<file path="src/rtl/fe_pkg.sv">
// Shared types for the front-end multicycle control unit: FSM states,
// decoded opcode classes and datapath mux selects.
package fe_pkg;

  typedef enum logic [2:0] {
    FETCH,
    DECODE,
    EXECUTE,
    MEM,
    WRITEBACK,
    TRAP
  } MC_STATE_t;

  typedef enum logic [2:0] {
    OP_R,
    OP_I,
    OP_LOAD,
    OP_STORE,
    OP_BRANCH,
    OP_JAL,
    OP_JALR,
    OP_ILLEGAL
  } OPCLASS_t;

  typedef enum logic [1:0] {A_RS1, A_PC, A_ZERO} ALU_A_SEL_t;
  typedef enum logic [1:0] {B_RS2, B_IMM, B_ZERO} ALU_B_SEL_t;
  typedef enum logic [1:0] {WB_ALU, WB_MEM, WB_PC_PLUS} WB_SEL_t;

  // Classes that produce a destination-register value.
  function automatic logic writes_rd(OPCLASS_t op);
    return op inside {OP_R, OP_I, OP_LOAD, OP_JAL, OP_JALR};
  endfunction

endpackage

</file>
<file path="src/rtl/mc_control_unit_if.sv">
// Signal bundle between mc_control_unit (master) and the decoder, ALU,
// register file and memories around it (slave).
interface mc_control_unit_if #(
  parameter int XLEN = 32
);
  // Memory handshakes: a request (imem_req / mem_req) stays high until the
  // cycle its ready is seen high; that cycle completes the transfer.
  // A ready without a request is ignored.
  logic [2:0]      opcode_class;
  logic            branch_taken;
  logic [XLEN-1:0] alu_out;
  logic            imem_req;
  logic            imem_ready;
  logic            ir_we;
  logic            mem_req;
  logic            mem_we;
  logic            mem_ready;
  logic [1:0]      alu_a_sel;
  logic [1:0]      alu_b_sel;
  logic            rf_we;
  logic [1:0]      wb_sel;
  logic [XLEN-1:0] pc;
  logic [2:0]      state;
  logic            retire;
  logic            trap;

  modport master (
    input  opcode_class, branch_taken, alu_out, imem_ready, mem_ready,
    output imem_req, ir_we, mem_req, mem_we, alu_a_sel, alu_b_sel,
           rf_we, wb_sel, pc, state, retire, trap
  );

  modport slave (
    output opcode_class, branch_taken, alu_out, imem_ready, mem_ready,
    input  imem_req, ir_we, mem_req, mem_we, alu_a_sel, alu_b_sel,
           rf_we, wb_sel, pc, state, retire, trap
  );
endinterface

</file>
<file path="src/rtl/mc_stall_watchdog.sv">
// Counts consecutive stalled cycles and flags the cycle in which the
// STALL_LIMIT-th stall occurs. STALL_LIMIT=0 disables it.
module mc_stall_watchdog #(
  parameter int STALL_LIMIT = 255
) (
  input  logic clk,
  input  logic rst,
  input  logic stall,
  input  logic clear,
  output logic expired
);
  localparam int CW = (STALL_LIMIT > 1) ? $clog2(STALL_LIMIT) : 1;

  logic [CW-1:0] cnt_q;

  always_ff @(posedge clk) begin
    if (rst || clear) begin
      cnt_q <= '0;
    end else if (stall && (STALL_LIMIT != 0)) begin
      cnt_q <= cnt_q + CW'(1);
    end
  end

  // Expiry forces a state change, so the counter never runs past the limit.
  assign expired = (STALL_LIMIT != 0) && stall && (int'(cnt_q) == STALL_LIMIT - 1);

endmodule

</file>
<file path="src/rtl/mc_control_unit.sv">
// Multicycle RV32I-style control FSM: FETCH/DECODE/EXECUTE/MEM/WRITEBACK with
// memory stalls, local PC+step, stall watchdog and a sticky TRAP state.
module mc_control_unit
  import fe_pkg::*;
#(
  parameter int              XLEN         = 32,
  parameter int              PC_STEP      = 4,
  parameter logic [XLEN-1:0] RESET_VECTOR = '0,
  parameter int              STALL_LIMIT  = 255
) (
  input  logic              clk,
  input  logic              rst,
  mc_control_unit_if.master bus
);

  MC_STATE_t       state_q, state_d;
  OPCLASS_t        op_q, dec_op;
  logic [XLEN-1:0] pc_q, pc_plus_q, alu_q, next_pc;
  logic            taken_q;
  logic            misaligned, retire_evt, pc_load;
  logic            wd_stall, wd_expired;
  logic            imem_req, ir_we, mem_req, mem_we, rf_we, retire;
  ALU_A_SEL_t      alu_a_sel;
  ALU_B_SEL_t      alu_b_sel;
  WB_SEL_t         wb_sel;

  assign dec_op = OPCLASS_t'(bus.opcode_class);

  always_comb begin
    next_pc = pc_plus_q;
    if (op_q == OP_JAL || (op_q == OP_BRANCH && taken_q)) begin
      next_pc = alu_q;
    end else if (op_q == OP_JALR) begin
      next_pc = {alu_q[XLEN-1:1], 1'b0};
    end
  end

  assign misaligned = (next_pc % XLEN'(PC_STEP)) != '0;
  assign wd_stall   = (state_q == FETCH && !bus.imem_ready) ||
                      (state_q == MEM   && !bus.mem_ready);

  mc_stall_watchdog #(
    .STALL_LIMIT(STALL_LIMIT)
  ) u_watchdog (
    .clk     (clk),
    .rst     (rst),
    .stall   (wd_stall),
    .clear   (state_d != state_q),
    .expired (wd_expired)
  );

  always_comb begin
    state_d    = state_q;
    imem_req   = 1'b0;
    ir_we      = 1'b0;
    mem_req    = 1'b0;
    mem_we     = 1'b0;
    rf_we      = 1'b0;
    retire     = 1'b0;
    retire_evt = 1'b0;
    pc_load    = 1'b0;
    alu_a_sel  = A_RS1;
    alu_b_sel  = B_RS2;
    wb_sel     = WB_ALU;

    unique case (state_q)
      FETCH: begin
        imem_req = 1'b1;
        if (bus.imem_ready) begin
          ir_we   = 1'b1;
          state_d = DECODE;
        end else if (wd_expired) begin
          state_d = TRAP;
        end
      end
      DECODE: begin
        state_d = (dec_op == OP_ILLEGAL) ? TRAP : EXECUTE;
      end
      EXECUTE: begin
        unique case (op_q)
          OP_R:              begin alu_a_sel = A_RS1; alu_b_sel = B_RS2; end
          OP_BRANCH, OP_JAL: begin alu_a_sel = A_PC;  alu_b_sel = B_IMM; end
          default:           begin alu_a_sel = A_RS1; alu_b_sel = B_IMM; end
        endcase
        state_d = (op_q == OP_LOAD || op_q == OP_STORE) ? MEM : WRITEBACK;
      end
      MEM: begin
        mem_req = 1'b1;
        mem_we  = (op_q == OP_STORE);
        if (bus.mem_ready) begin
          if (op_q == OP_STORE) retire_evt = 1'b1;
          else                  state_d    = WRITEBACK;
        end else if (wd_expired) begin
          state_d = TRAP;
        end
      end
      WRITEBACK: begin
        rf_we      = writes_rd(op_q);
        retire_evt = 1'b1;
        if (op_q == OP_LOAD)                         wb_sel = WB_MEM;
        else if (op_q == OP_JAL || op_q == OP_JALR)  wb_sel = WB_PC_PLUS;
      end
      TRAP: state_d = TRAP;
      default: state_d = TRAP;
    endcase

    // A misaligned target turns the would-be retire into a trap.
    if (retire_evt) begin
      if (misaligned) begin
        state_d = TRAP;
        rf_we   = 1'b0;
      end else begin
        retire  = 1'b1;
        pc_load = 1'b1;
        state_d = FETCH;
      end
    end

    if (rst) begin
      imem_req = 1'b0;
      ir_we    = 1'b0;
      mem_req  = 1'b0;
      mem_we   = 1'b0;
      rf_we    = 1'b0;
      retire   = 1'b0;
      pc_load  = 1'b0;
    end
  end

  always_ff @(posedge clk) begin
    if (rst) begin
      state_q   <= FETCH;
      pc_q      <= RESET_VECTOR;
      pc_plus_q <= RESET_VECTOR;
      alu_q     <= '0;
      taken_q   <= 1'b0;
      op_q      <= OP_R;
    end else begin
      state_q <= state_d;
      if (ir_we) pc_plus_q <= pc_q + XLEN'(PC_STEP);
      if (state_q == DECODE) op_q <= dec_op;
      if (state_q == EXECUTE) begin
        alu_q   <= bus.alu_out;
        taken_q <= bus.branch_taken;
      end
      if (pc_load) pc_q <= next_pc;
    end
  end

  assign bus.imem_req  = imem_req;
  assign bus.ir_we     = ir_we;
  assign bus.mem_req   = mem_req;
  assign bus.mem_we    = mem_we;
  assign bus.rf_we     = rf_we;
  assign bus.retire    = retire;
  assign bus.alu_a_sel = alu_a_sel;
  assign bus.alu_b_sel = alu_b_sel;
  assign bus.wb_sel    = wb_sel;
  assign bus.pc        = pc_q;
  assign bus.state     = state_q;
  assign bus.trap      = (state_q == TRAP) && !rst;

endmodule

</file>
<file path="src/flat_wrapper.sv">
// flat-port wrapper written by rule: the top's interface ports become plain ports
module mc_control_unit_flat import fe_pkg::*;
#(
  parameter int              XLEN         = 32,
  parameter int              PC_STEP      = 4,
  parameter logic [XLEN-1:0] RESET_VECTOR = '0,
  parameter int              STALL_LIMIT  = 255
)
  (clk, rst, bus_opcode_class, bus_branch_taken, bus_alu_out, bus_imem_ready, bus_mem_ready, bus_imem_req, bus_ir_we, bus_mem_req, bus_mem_we, bus_alu_a_sel, bus_alu_b_sel, bus_rf_we, bus_wb_sel, bus_pc, bus_state, bus_retire, bus_trap);
  mc_control_unit_if #(.XLEN(XLEN)) bus_i ();
  input  logic clk;
  input  logic rst;
  input wire logic [$bits(bus_i.opcode_class)-1:0] bus_opcode_class;
  input wire logic [$bits(bus_i.branch_taken)-1:0] bus_branch_taken;
  input wire logic [$bits(bus_i.alu_out)-1:0] bus_alu_out;
  input wire logic [$bits(bus_i.imem_ready)-1:0] bus_imem_ready;
  input wire logic [$bits(bus_i.mem_ready)-1:0] bus_mem_ready;
  output wire logic [$bits(bus_i.imem_req)-1:0] bus_imem_req;
  output wire logic [$bits(bus_i.ir_we)-1:0] bus_ir_we;
  output wire logic [$bits(bus_i.mem_req)-1:0] bus_mem_req;
  output wire logic [$bits(bus_i.mem_we)-1:0] bus_mem_we;
  output wire logic [$bits(bus_i.alu_a_sel)-1:0] bus_alu_a_sel;
  output wire logic [$bits(bus_i.alu_b_sel)-1:0] bus_alu_b_sel;
  output wire logic [$bits(bus_i.rf_we)-1:0] bus_rf_we;
  output wire logic [$bits(bus_i.wb_sel)-1:0] bus_wb_sel;
  output wire logic [$bits(bus_i.pc)-1:0] bus_pc;
  output wire logic [$bits(bus_i.state)-1:0] bus_state;
  output wire logic [$bits(bus_i.retire)-1:0] bus_retire;
  output wire logic [$bits(bus_i.trap)-1:0] bus_trap;
  assign bus_i.opcode_class = bus_opcode_class;
  assign bus_i.branch_taken = bus_branch_taken;
  assign bus_i.alu_out = bus_alu_out;
  assign bus_i.imem_ready = bus_imem_ready;
  assign bus_i.mem_ready = bus_mem_ready;
  assign bus_imem_req = bus_i.imem_req;
  assign bus_ir_we = bus_i.ir_we;
  assign bus_mem_req = bus_i.mem_req;
  assign bus_mem_we = bus_i.mem_we;
  assign bus_alu_a_sel = bus_i.alu_a_sel;
  assign bus_alu_b_sel = bus_i.alu_b_sel;
  assign bus_rf_we = bus_i.rf_we;
  assign bus_wb_sel = bus_i.wb_sel;
  assign bus_pc = bus_i.pc;
  assign bus_state = bus_i.state;
  assign bus_retire = bus_i.retire;
  assign bus_trap = bus_i.trap;
  mc_control_unit #(.XLEN(XLEN), .PC_STEP(PC_STEP), .RESET_VECTOR(RESET_VECTOR), .STALL_LIMIT(STALL_LIMIT)) u_core (.clk(clk), .rst(rst), .bus(bus_i));
endmodule
</file>
<file path="config.mk">
export PLATFORM = asap7
export DESIGN_NAME = mc_control_unit_flat
export DESIGN_NICKNAME = d
export VERILOG_FILES = /design/src/rtl/fe_pkg.sv /design/src/rtl/mc_control_unit_if.sv /design/src/rtl/mc_stall_watchdog.sv /design/src/rtl/mc_control_unit.sv /design/src/flat_wrapper.sv
export SDC_FILE = /design/constraint.sdc
export NUM_CORES = 1
export LEC_CHECK = 0
export ABC_CLOCK_PERIOD_IN_PS = 220
export BUFFER_PORTS_ARGS = -buffer_cell BUFx4_ASAP7_75t_R
export CAP_MARGIN = 15
export CORE_UTILIZATION = 37
export CORNER = BC
export DETAILED_ROUTE_END_ITERATION = 10
export PLACE_DENSITY_LB_ADDON = 0.2
export SLEW_MARGIN = 20
export SYNTH_ARGS = -nofsm -noshare
export SYNTH_HDL_FRONTEND = slang
export SYNTH_SLANG_ARGS = --single-unit
</file>
<file path="constraint.sdc">
# times in ps, capacitances in fF
create_clock -name clk -period 220 [get_ports clk]
set_input_delay 33 -clock clk [delete_from_list [all_inputs] [get_ports clk]]
set_output_delay 33 -clock clk [all_outputs]
set_load 0.5 [all_outputs]
</file>
# [Yosys cells after proc, flatten, opt, wreduce, memory -nomap -nowiden]
# Cells that the tools add are included.
[op_classes] add_sub_neg=2 mul=0 div=0 n_lt_le_gt_ge=0 n_eq_ne=14 shift=0 mux=37 n_bitwise=0 n_reduce_logical=18
[ops] op="32-bit two-way mux" count=2
[ops] op="32-bit by 3-bit adder with 32-bit output, second input constant" count=1
[ops] op="32-bit nonzero test" count=1
[ops] op="3-bit two-way mux" count=8
[ops] op="1-bit two-way mux" count=20
[ops] op="3-bit == test, second input constant" count=6
[ops] op="3-bit case mux with 5 select lines" count=1
[ops] op="3-bit by 2-bit == test with 1-bit output, second input constant" count=4
[ops] op="2-bit two-way mux" count=5
[ops] op="8-bit by 1-bit adder with 8-bit output, second input constant" count=1
[ops] op="8-bit by 2-bit == test with 1-bit output, second input constant" count=1
[ops] op="3-bit by 1-bit == test with 1-bit output, second input constant" count=2
[ops] op="3-bit logical NOT" count=2
[ops] op="1-bit logical AND" count=5
[ops] op="1-bit logical OR" count=5
[ops] op="5-bit nonzero test" count=1
[ops] op="1-bit logical NOT" count=3
[ops] op="3-bit inequality test" count=1
[ops] op="1-bit case mux with 2 select lines" count=1
[ops] op="2-bit OR reduction" count=1
[totals] register_bits=111 latchBits=0 ramBits=0 romBits=0 input_bits=40 out_inout_bits=48 elab_cells=78 n_memories=0

# [Longest topological paths before layout]
# Gate-level depths: netlist (run 1).
[logic_depth] word_depth=10 ltp_mapped=9 ltp_nobuf=6

# [Hierarchy]
# From an unflattened synthesis (run 1), not the netlist that was laid out.
[unflattened] cells_unflattened=586 hier_area_um2=79.111
[modules_own_cells] module="mc_control_unit" instances=1 cells_per_inst=550 area_each_um2=73.906 seq_area_each_um2=30.035
[modules_own_cells] module="mc_stall_watchdog" instances=1 cells_per_inst=36 area_each_um2=5.205 seq_area_each_um2=2.333

# [Worst setup path after synthesis (run 1)]
# No wires, ideal clock.
[synth_path] kind="reg2reg" from="register u_core.pc_q[5] (netlist: u_core.bus.pc[5])" to="register u_core.pc_plus_q[31]" setup_time_ps=9.2 arrival_ps=246.8 t_required_ps=210.8 setup_slack_ps=-36.0 path_stages_with_launch=9 path_buffers=2 synth_period_minus_slack_ps=256.0 cell_sequence="DFFHQNx1 OR5x1 BUFx3 OR3x1 BUFx6f OR4x1 OR3x2 OA211x2 AO221x2"
[synth_via] elab_chain_cells=1
[synth_lines] item="from (decl)" line="mc_control_unit.sv:18" source="logic [XLEN-1:0] pc_q, pc_plus_q, alu_q, next_pc;"
[synth_lines] item="from (signal assigned)" line="mc_control_unit.sv:146" source="if (pc_load) pc_q <= next_pc;"
[synth_lines] item="32-bit by 3-bit adder with 32-bit output" line="mc_control_unit.sv:140" source="if (ir_we) pc_plus_q <= pc_q + XLEN'(PC_STEP);"
[synth_lines] item="to (signal assigned)" line="mc_control_unit.sv:140"
[synth_lines] item="to (decl)" line="mc_control_unit.sv:18"
# No other way between the ends.
# A chain may end at the register's enable or synchronous reset.

# [Final worst setup path (run 1)]
[layout_path] from="register u_core.op_q[1]" to="output port bus_retire"
[layout_via] elab_chain_cells=8 elab_cells_between_ends=15 cone_classes="4 x eq/ne; 8 x mux; 3 x reduce/logical"
[layout_lines] item="from (decl)" line="mc_control_unit.sv:17" source="OPCLASS_t op_q, dec_op;"
[layout_lines] item="from (signal assigned)" line="mc_control_unit.sv:141" source="if (state_q == DECODE) op_q <= dec_op;"
[layout_lines] item="3-bit == test" line="mc_control_unit.sv:31" source="if (op_q == OP_JAL || (op_q == OP_BRANCH && taken_q)) begin"
[layout_lines] item="1-bit logical AND" line="mc_control_unit.sv:31"
[layout_lines] item="1-bit logical OR" line="mc_control_unit.sv:31"
[layout_lines] item="32-bit two-way mux" line="mc_control_unit.sv:31"
[layout_lines] item="32-bit nonzero test" line="mc_control_unit.sv:38" source="assign misaligned = (next_pc % XLEN'(PC_STEP)) != '0;"
[layout_lines] item="1-bit two-way mux" line="mc_control_unit.sv:109" source="if (misaligned) begin"
[layout_lines] item="1-bit two-way mux *" line="mc_control_unit.sv:108" source="if (retire_evt) begin"
[layout_lines] item="1-bit two-way mux *" line="mc_control_unit.sv:119" source="if (rst) begin"
[layout_lines] item="to (decl)" line="flat_wrapper.sv:28" source="output wire logic [$bits(bus_i.retire)-1:0] bus_retire;"
# Every way passes the cells marked *; elsewhere a longest branch is shown, timed or not.

==> results of run 1 <==
-- flip-flops by register name, indices dropped and copies added (netlist names) --
| register | count |
|---|---|
| u_core.op_q | 3 |
| u_core.u_watchdog.cnt_q | 8 |
| u_core.bus.pc | 32 |
| u_core.taken_q | 1 |
| u_core.bus.state | 3 |
| u_core.pc_plus_q | 32 |
| u_core.alu_q | 32 |
-- report_power, final --
group | leakage (nW) | total (mW) | switching [mW] | internal [mW]
logic | 52.0 | 1.58 | 0.714 | 0.866
registers | 18.3 | 1.18 | 0.117 | 1.06
clock network | 1.34 | 0.429 | 0.252 | 0.177
-- area by class of cell --
cell class	instances	area (µm²)
clock inverter	1	0.102
fill	1036	112
timing repair buffer	186	19.2
multi-input combinational	376	41.8
sequential	111	32.4
clock buffer	15	1.65
tap	108	3.15
tie	2	0.0875
inverter	54	2.45
-- layer usage --
layer | vias up | global-route usage, % | wire length [µm]
M7 | - | 0 | 0
M6 | 0 | 0 | 0
M5 | 0 | 1.76 | 42
M4 | 49 | 2.28 | 127
M3 | 304 | 15.1 | 865
M2 | 3313 | 18.9 | 779
M1 | 2370 | - | -
-- stage by stage --
| step | hold WS, ps | setup TNS (ps) | setup WS (ps) | util, % |
|---|---|---|---|---|
| 2_1_floorplan | 41.0 | -258 | -36.0 | - |
| 3_3_place_gp | 42.8 | -28.4 | -9.64 | 44.2 |
| 3_5_place_dp | 42.5 | -41.6 | -12.5 | 44.2 |
| 4_1_cts | 3.71 | -549 | -37.6 | 46.1 |
| 5_1_grt | 1.61 | -1114 | -42.8 | 47.3 |
| 6_report | 5.29 | -818 | -34.4 | 47.3 |
-- layout by cell type (no fill, tap or decap), types with 7 or more instances in the layout --
master,n
AND2x2,9
XNOR2x2,10
NAND2x1,72
BUFx6f,19
OA211x2,76
BUFx3,77
AND4x1,7
OR3x1,18
BUFx4,88
AND3x1,14
AO32x1,12
AOI211x1,31
NOR2x1,20
INVx1,52
AO21x1,12
BUFx4f,9
OR4x1,10
OA21x2,9
OR2x2,25
DFFHQNx1,109
OAI21x1,14
-- worst max-delay path by stage --
stage | end | slack (ps) | depth (start not counted) | startpoint
after global placement | u_core.pc_plus_q[21]$_SDFFE_PP0P_ | -10 | 6 | u_core.bus.pc[6]$_SDFFE_PP0P_
after detailed placement | u_core.pc_plus_q[22]$_SDFFE_PP0P_ | -13 | 6 | u_core.bus.pc[6]$_SDFFE_PP0P_
after global routing | bus_retire | -43 | 8 | u_core.op_q[1]$_SDFFE_PP0P_
after CTS | bus_retire | -38 | 6 | u_core.op_q[0]$_SDFFE_PP0P_
after floorplan | u_core.pc_plus_q[31]$_SDFFE_PP0P_ | -36 | 8 | u_core.bus.pc[5]$_SDFFE_PP0P_
final | bus_retire | -34 | 8 | u_core.op_q[1]$_SDFFE_PP0P_
-- cell families after synthesis --
group | synth area share, %
AOI/OAI and AO/OA | 26.2
buffers and inverters | 7.29
other | 0.0549
DFF | 40.7
and+or+nand+nor | 22.8
xor gates and xnor gates | 3.04
-- worst max-delay path: stages (launching register included) --
cell and delay [ps]:
DFFHQNx1 42, BUFx3 16, BUFx6f 12, NOR2x2 6
OR3x1 22, AO32x1 26, OA21x2 19, AND2x4 15
BUFx6f 11
-- what timing repair did --
item | in CTS | in global routing
endpoints found under the hold margin | 1 | 0
cloned | 1 | 4
hold buffers | 1 | 0
gates resized for setup | 27 | 28
endpoints found under the setup margin | 43 | 50
setup buffers | 17 | 15
pin swaps | 17 | 25
==> key figures, run 1 <==
Timing
  – Measured slew at the worst slew-check pin: 120 ps
  – Final Max Slew Viols: 0
  – Final Worst Setup Slack: -34.4 ps
  – Slew headroom: between 60 and 70%
  – Fin. Hold Viols: 0
  – Final setup fails: around 50
  – Clk_skew: ~4 ps
  – F_max: 3.93 GHz
  – Final Cycle Share: 116%
  – Unrepaired setup endpoints after global routing: yes
  – Minimum clock period: 254 ps

Power and ir drop
  – Total power: around 3.2 mW
  – Static Leak: between 70 and 80 nW
  – Worst IR drop on VDD: 0.00916 V
  – PwrDens: 31600 mW/mm²

Synthesis
  – Synth Warn #: 1
  – Synth Flop Type: DFFHQNx1
  – Sequential fraction of the synthesis area: around 40%
  – Yosys reg bits: 111
  – Top cells by area, synth: DFFHQNx1, OA211x2, NAND2x1, AOI211x1, BUFx2
  – Most frequent cell after synthesis: DFFHQNx1
  – Async SR Flop Fraction: 0%
  – Mapped cell area: around 80 µm²
  – Avg Cell Area, Syn: 0.135 µm²
  – Post-synth top area cell: DFFHQNx1
  – Yosys top cell area share: around two fifths
  – Top post-synthesis cells by count: DFFHQNx1, OA211x2, NAND2x1
  – Gate Count Post-Synth: 588
  – Post-synth cell types: 38

Place
  – Number of cells after detailed placement: 802
  – Dpl cell area: around 94 µm²
  – Port bufs: 85
  – GP Congestion: roughly 0.56
  – Post-DP HPWL: 1.25 mm

Critical path
  – RR Startpoint: u_core.op_q[1]$_SDFFE_PP0P_
  – R2R setup slack: -25 ps
  – Type of destination of the critical path: output port
  – Worst r2r dst: u_core.bus.pc[28]$_SDFFE_PP0P_
  – Reg2reg path depth: 11
  – Worst path arrival time: 221 ps
  – CP Launch Type: register
  – WP data required: roughly 190 ps
  – Worst Setup Path Type: register to output port
  – Worst Path Max Fanout: 2

Clock tree
  – Clock root buffer: BUFx4
  – CTS max path bufs: 2
  – Reg clk slew, reported paths: 24 ps
  – Sink Count: 111
  – CTS Buf Count: 9
  – H-tree levels: 3
  – Worst skew pair latency: 50 ps
  – Clock tree from TritonCTS: built

Die
  – Die Area: ~280 µm²
  – Die X-Extent: approximately 17 µm
  – Die height: 16.7 µm
  – Row count: 54
  – CORE AREA: about 210 µm²
  – # IOs: 88
  – Starting Density: 37.3%

Global route
  – Global-route wire length before repair: between 2 and 3 mm
  – Total track usage: roughly 7.8%
  – Global route overflow: 0
  – Pin count of the biggest net entering global routing: 58
  – Number of global-route vias before repair: 5648

Hold path
  – Hold EP: u_core.alu_q[4]$_SDFFE_PP0P_
  – Tightest Hold Check Type: input pin to register
  – WHS Path Cells: 2
  – Hold Startpoint: bus_alu_out[4]

Run status
  – Failing checks: negative setup slack
  – Status: finished with violations

Flow run
  – Max Cap Violations: 0

Routing
  – DRC Markers: 0
  – Post-DR vias/cell: approximately 7.1
  – Via Count: approximately 6000
  – Drt pass-1 iters: 4
  – Post-DRT Antenna Nets: 0
  – Avg WL per Cell: 2.13 µm
  – WL final: 1.82 mm
  – Initial DRC count: 107

Final layout
  – N_diodes: 0
  – Fin nets: 780
  – Area Overhead vs Synth: 26.7%
  – Share of cells above drive strength 1: between 40 and 50%
  – Non-filler cells, final: 853
  – Post-Layout Inst Area: between 100 and 150 µm²
Note: power is estimated with default switching activity, not from simulation.
==> inputs of run 2 (changes only) <==
Settings changed: CORE_MARGIN set to 1.5, PLACE_DENSITY set to 0.65, PLACE_DENSITY_LB_ADDON 0.2 to unset.
==> key figures, run 2 (synthesis gave the netlist of run 1 again) <==
Run status
  – Status: finished with violations
  – Failing checks: negative setup slack

Routing
  – M2 wire length: 753 µm
  – WL final: 1.83 mm
  – Top Layer Used: M5
  – Drt pass-1 iters: 4
  – Post-DRT Antenna Nets: 0
  – Initial DRC count: 177
  – M3 wire length: 867 µm
  – Post-DR vias/cell: 7.12
  – Avg WL per Cell: 2.16 µm
  – DRC Markers: 0
  – M4 wire length: between 150 and 200 µm
  – Via Count: 6038

Final layout
  – Area Overhead vs Synth: 26.6%
  – Most common cell after layout, fill and taps aside: DFFHQNx1
  – N_diodes: 0
  – Share of cells above drive strength 1: a little under half
  – Final core area utilization: 48.1%
  – Fillers: ~1000
  – Commonest non-fill, non-tap cells in the layout: DFFHQNx1, BUFx4, BUFx3, OA211x2, NAND2x1
  – Fin nets: 777
  – Non-filler cells, final: 848

Clock tree
  – Worst skew pair latency: roughly 52 ps
  – H-tree levels: 3
  – Clock root buffer: BUFx4
  – CTS max path bufs: 2
  – CTS Buf Count: 9
  – Reg clk slew, reported paths: approximately 26 ps
  – Clock tree from TritonCTS: built
  – Sink Count: 111

Critical path
  – CP Launch Type: register
  – Worst Setup Path Type: register to output port
  – Type of destination of the critical path: output port
  – Worst Path Max Fanout: 4
  – Worst path arrival time: 230 ps
  – Largest delay share family, worst path: simple AND/OR/NAND/NOR gates
  – WP data required: 187 ps
  – CP cell instances: BUFx3 -> OR4x1 -> OR3x1 -> NOR2x1 -> OA21x2 -> AND2x4 -> BUFx6f
  – Critical path's slowest cell: DFFHQNx2
  – Max incr delay on CP: 50 ps
  – Buf/Inv on CP: 2

Timing
  – Slew headroom: 65.2%
  – F_max: 3.80 GHz
  – Clk_skew: about 4.4 ps
  – Measured slew at the worst slew-check pin: 111 ps
  – Unrepaired setup endpoints after global routing: yes
  – TNS Setup: -680 ps
  – Minimum clock period: 263 ps
  – Final Cycle Share: 120%
  – Final Max Slew Viols: 0
  – Final setup fails: 50
  – Fin. Hold Viols: 0
  – Final Worst Setup Slack: -43.5 ps

Flow run
  – Max Cap Violations: 0

Power and ir drop
  – Worst IR drop on VDD: 0.00754 V
  – Static Leak: 70.7 nW
  – PwrDens: 31900 mW/mm²

Global route
  – Total track usage: 7.13%
  – Pin count of the biggest net entering global routing: 58
  – Global-route wire length before repair: 2.86 mm
  – Global route overflow: 0
  – Number of global-route vias before repair: 5568

Die
  – CORE AREA: 209 µm²
  – Die X-Extent: 17.7 µm
  – Die Area: 312 µm²
  – # IOs: 88
  – Starting Density: 38.0%
  – Row count: 53
  – Die height: 17.7 µm

Place
  – Post-DP HPWL: 1.30 mm
  – GP Congestion: between 0.5 and 0.6
  – Port bufs: 85
  – Number of cells after detailed placement: about 800

Hold path
  – Tightest Hold Check Type: input pin to register
==> run 2: final timing paths <==
| kind | startpoint | endpoint | slack, ps | cells past startpoint |
|---|---|---|---|---|
| worst max-delay path | u_core.op_q[0]$_SDFFE_PP0P_ | bus_retire | -43 | 7 |
| worst min-delay path | bus_alu_out[8] | u_core.alu_q[8]$_SDFFE_PP0P_ | 4 | 2 |
| worst max register to register | u_core.op_q[0]$_SDFFE_PP0P_ | u_core.u_watchdog.cnt_q[4]$_SDFFE_PP0P_ | -18 | 9 |
| worst min register to register | u_core.pc_plus_q[14]$_SDFFE_PP0P_ | u_core.pc_plus_q[14]$_SDFFE_PP0P_ | 44 | 2 |
==> run 2: final cells by class <==
type / instances / area, µm² / share of cell area [%]
Multi-Input combinational cell: 376 / 41.8 / 41.5
Timing Repair Buffer: 183 / 18.4 / 18.3
Tie cell: 2 / 0.0875 / 0.0868
Tap cell: 106 / 3.09 / 3.07
Inverter: 54 / 2.42 / 2.40
Clock buffer: 13 / 1.74 / 1.72
Clock inverter: 3 / 0.773 / 0.767
Sequential cell: 111 / 32.4 / 32.2
==> run 2: metrics by stage <==
stage                     power (mW)  hold WS [ps]  setup slack [ps]  instance area (µm²)
after floorplan                 2.19          41.0             -36.0                 79.9
after global placement          2.58          42.7             -2.18                 94.3
after detailed placement        2.59          42.8             -5.80                 94.3
after CTS                       3.19          3.05             -41.4                 99.8
after global routing            3.32         0.567             -52.0                  101
final                           3.22          4.03             -43.5                  101
==> run 2: layer usage <==
| layer | up-vias | track usage [%] |
|---|---|---|
| M2 | 3244 | 16.9 |
| M7 | - | 0 |
| M6 | 0 | 0 |
| M3 | 370 | 13.8 |
| M1 | 2363 | - |
| M5 | 0 | 1.83 |
| M4 | 61 | 2.17 |
==> run 2: power by group <==
group | internal [mW] | leakage [nW] | switching [mW]
clock network | 0.215 | 1.75 | 0.271
registers | 1.07 | 18.3 | 0.116
logic | 0.843 | 50.6 | 0.708
total | 2.12 | 70.7 | 1.10
==> run 2: what timing repair did <==
item                       CTS  global route
hold endpoints to repair     1             0
pin swaps                   25            17
setup endpoints to repair   49            55
cloned                       1             3
setup buffers               21             9
hold buffers                 1             0
gates resized for setup     29            12
==> inputs of run 3 (changes only) <==
Settings changed: CORE_MARGIN 1.5 to 3, CTS_BUF_LIST set to BUFx8_ASAP7_75t_R.
==> key figures, run 3 (synthesis gave the netlist of run 1 again) <==
Place
  – Port bufs: 85
  – Number of cells after detailed placement: 800
  – Placement Setup Slack: -5.61 ps
  – GP Congestion: 0.548
  – Dpl cell area: approximately 94 µm²
  – Post-DP HPWL: 1.43 mm

Final layout
  – Share of cells above drive strength 1: 47.1%
  – Area Overhead vs Synth: 25.9%
  – Final core area utilization: between 40% and 50%
  – Fin nets: around 770
  – Most common cell after layout, fill and taps aside: DFFHQNx1
  – Commonest non-fill, non-tap cells in the layout: DFFHQNx1, BUFx4, OA211x2, NAND2x1, BUFx3
  – N_diodes: 0
  – Post-Layout Inst Area: 100 µm²
  – Non-filler cells, final: 839

Critical path
  – Worst Setup Path Type: register to output port
  – Worst Path Max Fanout: 3
  – Type of destination of the critical path: output port
  – Worst path arrival time: around 220 ps
  – WP data required: 187 ps
  – CP Launch Type: register

Routing
  – M3 wire length: 909 µm
  – WL final: 1.96 mm
  – Initial DRC count: 131
  – Post-DRT Antenna Nets: 0
  – M2 wire length: 777 µm
  – Via Count: 5947
  – Drt pass-1 iters: 4
  – M4 wire length: 216 µm
  – DRC Markers: 0
  – Post-DR vias/cell: between 7 and 8
  – Avg WL per Cell: 2.34 µm

Clock tree
  – CTS Buf Count: 9
  – Reg clk slew, reported paths: 18 ps
  – Worst skew pair latency: 45 ps
  – Sink Count: 111
  – H-tree levels: 3
  – Clock root buffer: BUFx8
  – Clock tree from TritonCTS: built
  – CTS max path bufs: 2

Power and ir drop
  – Static Leak: 70.4 nW
  – Total power: 3.23 mW
  – PwrDens: 32200 mW/mm²
  – Worst IR drop on VDD: 0.00851 V

Timing
  – Measured slew at the worst slew-check pin: 114 ps
  – F_max: 3.99 GHz
  – Slew headroom: 64.4%
  – Worst Hold Slack: 7.40 ps
  – TNS Setup: -304 ps
  – Unrepaired setup endpoints after global routing: yes
  – Final Max Slew Viols: 0
  – Final setup fails: 34
  – Fin. Hold Viols: 0
  – Minimum clock period: 251 ps
  – Final Worst Setup Slack: -30.7 ps
  – Final Cycle Share: 114%
  – Clk_skew: 4.39 ps

Die
  – Row count: 53
  – Die height: roughly 21 µm
  – Starting Density: a little under two fifths
  – CORE AREA: 209 µm²
  – Die Area: 427 µm²
  – # IOs: 88
  – Die X-Extent: 20.7 µm

Global route
  – Global-route wire length before repair: 2.92 mm
  – Number of global-route vias before repair: between 5000 and 6000
  – Pin count of the biggest net entering global routing: 43
  – Total track usage: roughly 5.3%
  – Global route overflow: 0

Run status
  – Failing checks: negative setup slack
  – Status: finished with violations

Hold path
  – Tightest Hold Check Type: input pin to register

Flow run
  – Max Cap Violations: 0
-- run 3: cell count changes in the layout (fill, tap and decap cells not counted), moves of 2 or more --
| cell | change |
|---|---|
| BUFx3 | -11 |
| BUFx8 | +9 |
| BUFx4 | -7 |
| BUFx2 | -3 |
| BUFx12f | +2 |
| BUFx6f | -2 |
| INVx1 | +2 |
-- run 3: cell type report --
class	instances	area, µm²
fillers	1000	109
flip-flops and latches	111	32.4
well taps	106	3.09
repair buffers	174	17.9
clock buffers	9	1.57
multi-input cells	376	41.8
clock inverters	7	0.889
tie cells	2	0.0875
inverters	54	2.42
-- run 3: critical path, cell delays in order, from the launching register on --
cell	delay (ps)
DFFHQNx1	44
BUFx6f	18
OR4x1	26
OR3x1	23
NOR2x1	11
OA21x2	22
AND2x4	16
BUFx6f	11
-- run 3: worst paths after layout --
path	startpoint	cells after the start	end	slack, ps
max	u_core.op_q[0]$_SDFFE_PP0P_	7	bus_retire	-31
min	rst	2	u_core.bus.state[1]$_SDFF_PP0_	7
max reg2reg	u_core.bus.state[0]$_SDFF_PP0_	10	u_core.u_watchdog.cnt_q[1]$_SDFFE_PP0P_	-13
min reg2reg	u_core.pc_plus_q[20]$_SDFFE_PP0P_	2	u_core.pc_plus_q[20]$_SDFFE_PP0P_	44
-- run 3: layer usage --
layer	vias to the layer above	GRT usage [%]	share of wire [%]
M4	57	2.45	11
M1	2345	-	-
M5	0	1.62	3.1
M3	318	9.65	46
M2	3227	12.1	40
M6	0	0	0
M7	-	0	0
-- run 3: what timing repair did --
action,4_1_cts,5_1_grt
pin swaps,4,24
setup buffers,13,8
hold buffers,0,0
cloned,0,5
gates resized for setup,12,34
setup endpoints to repair,22,55
-- run 3: report_power, final --
| group | switching [mW] | internal [mW] | total (mW) |
|---|---|---|---|
| clock | 0.293 | 0.210 | 0.503 |
| combinational | 0.707 | 0.834 | 1.54 |
| sequential | 0.118 | 1.07 | 1.19 |
| total | 1.12 | 2.11 | 3.23 |
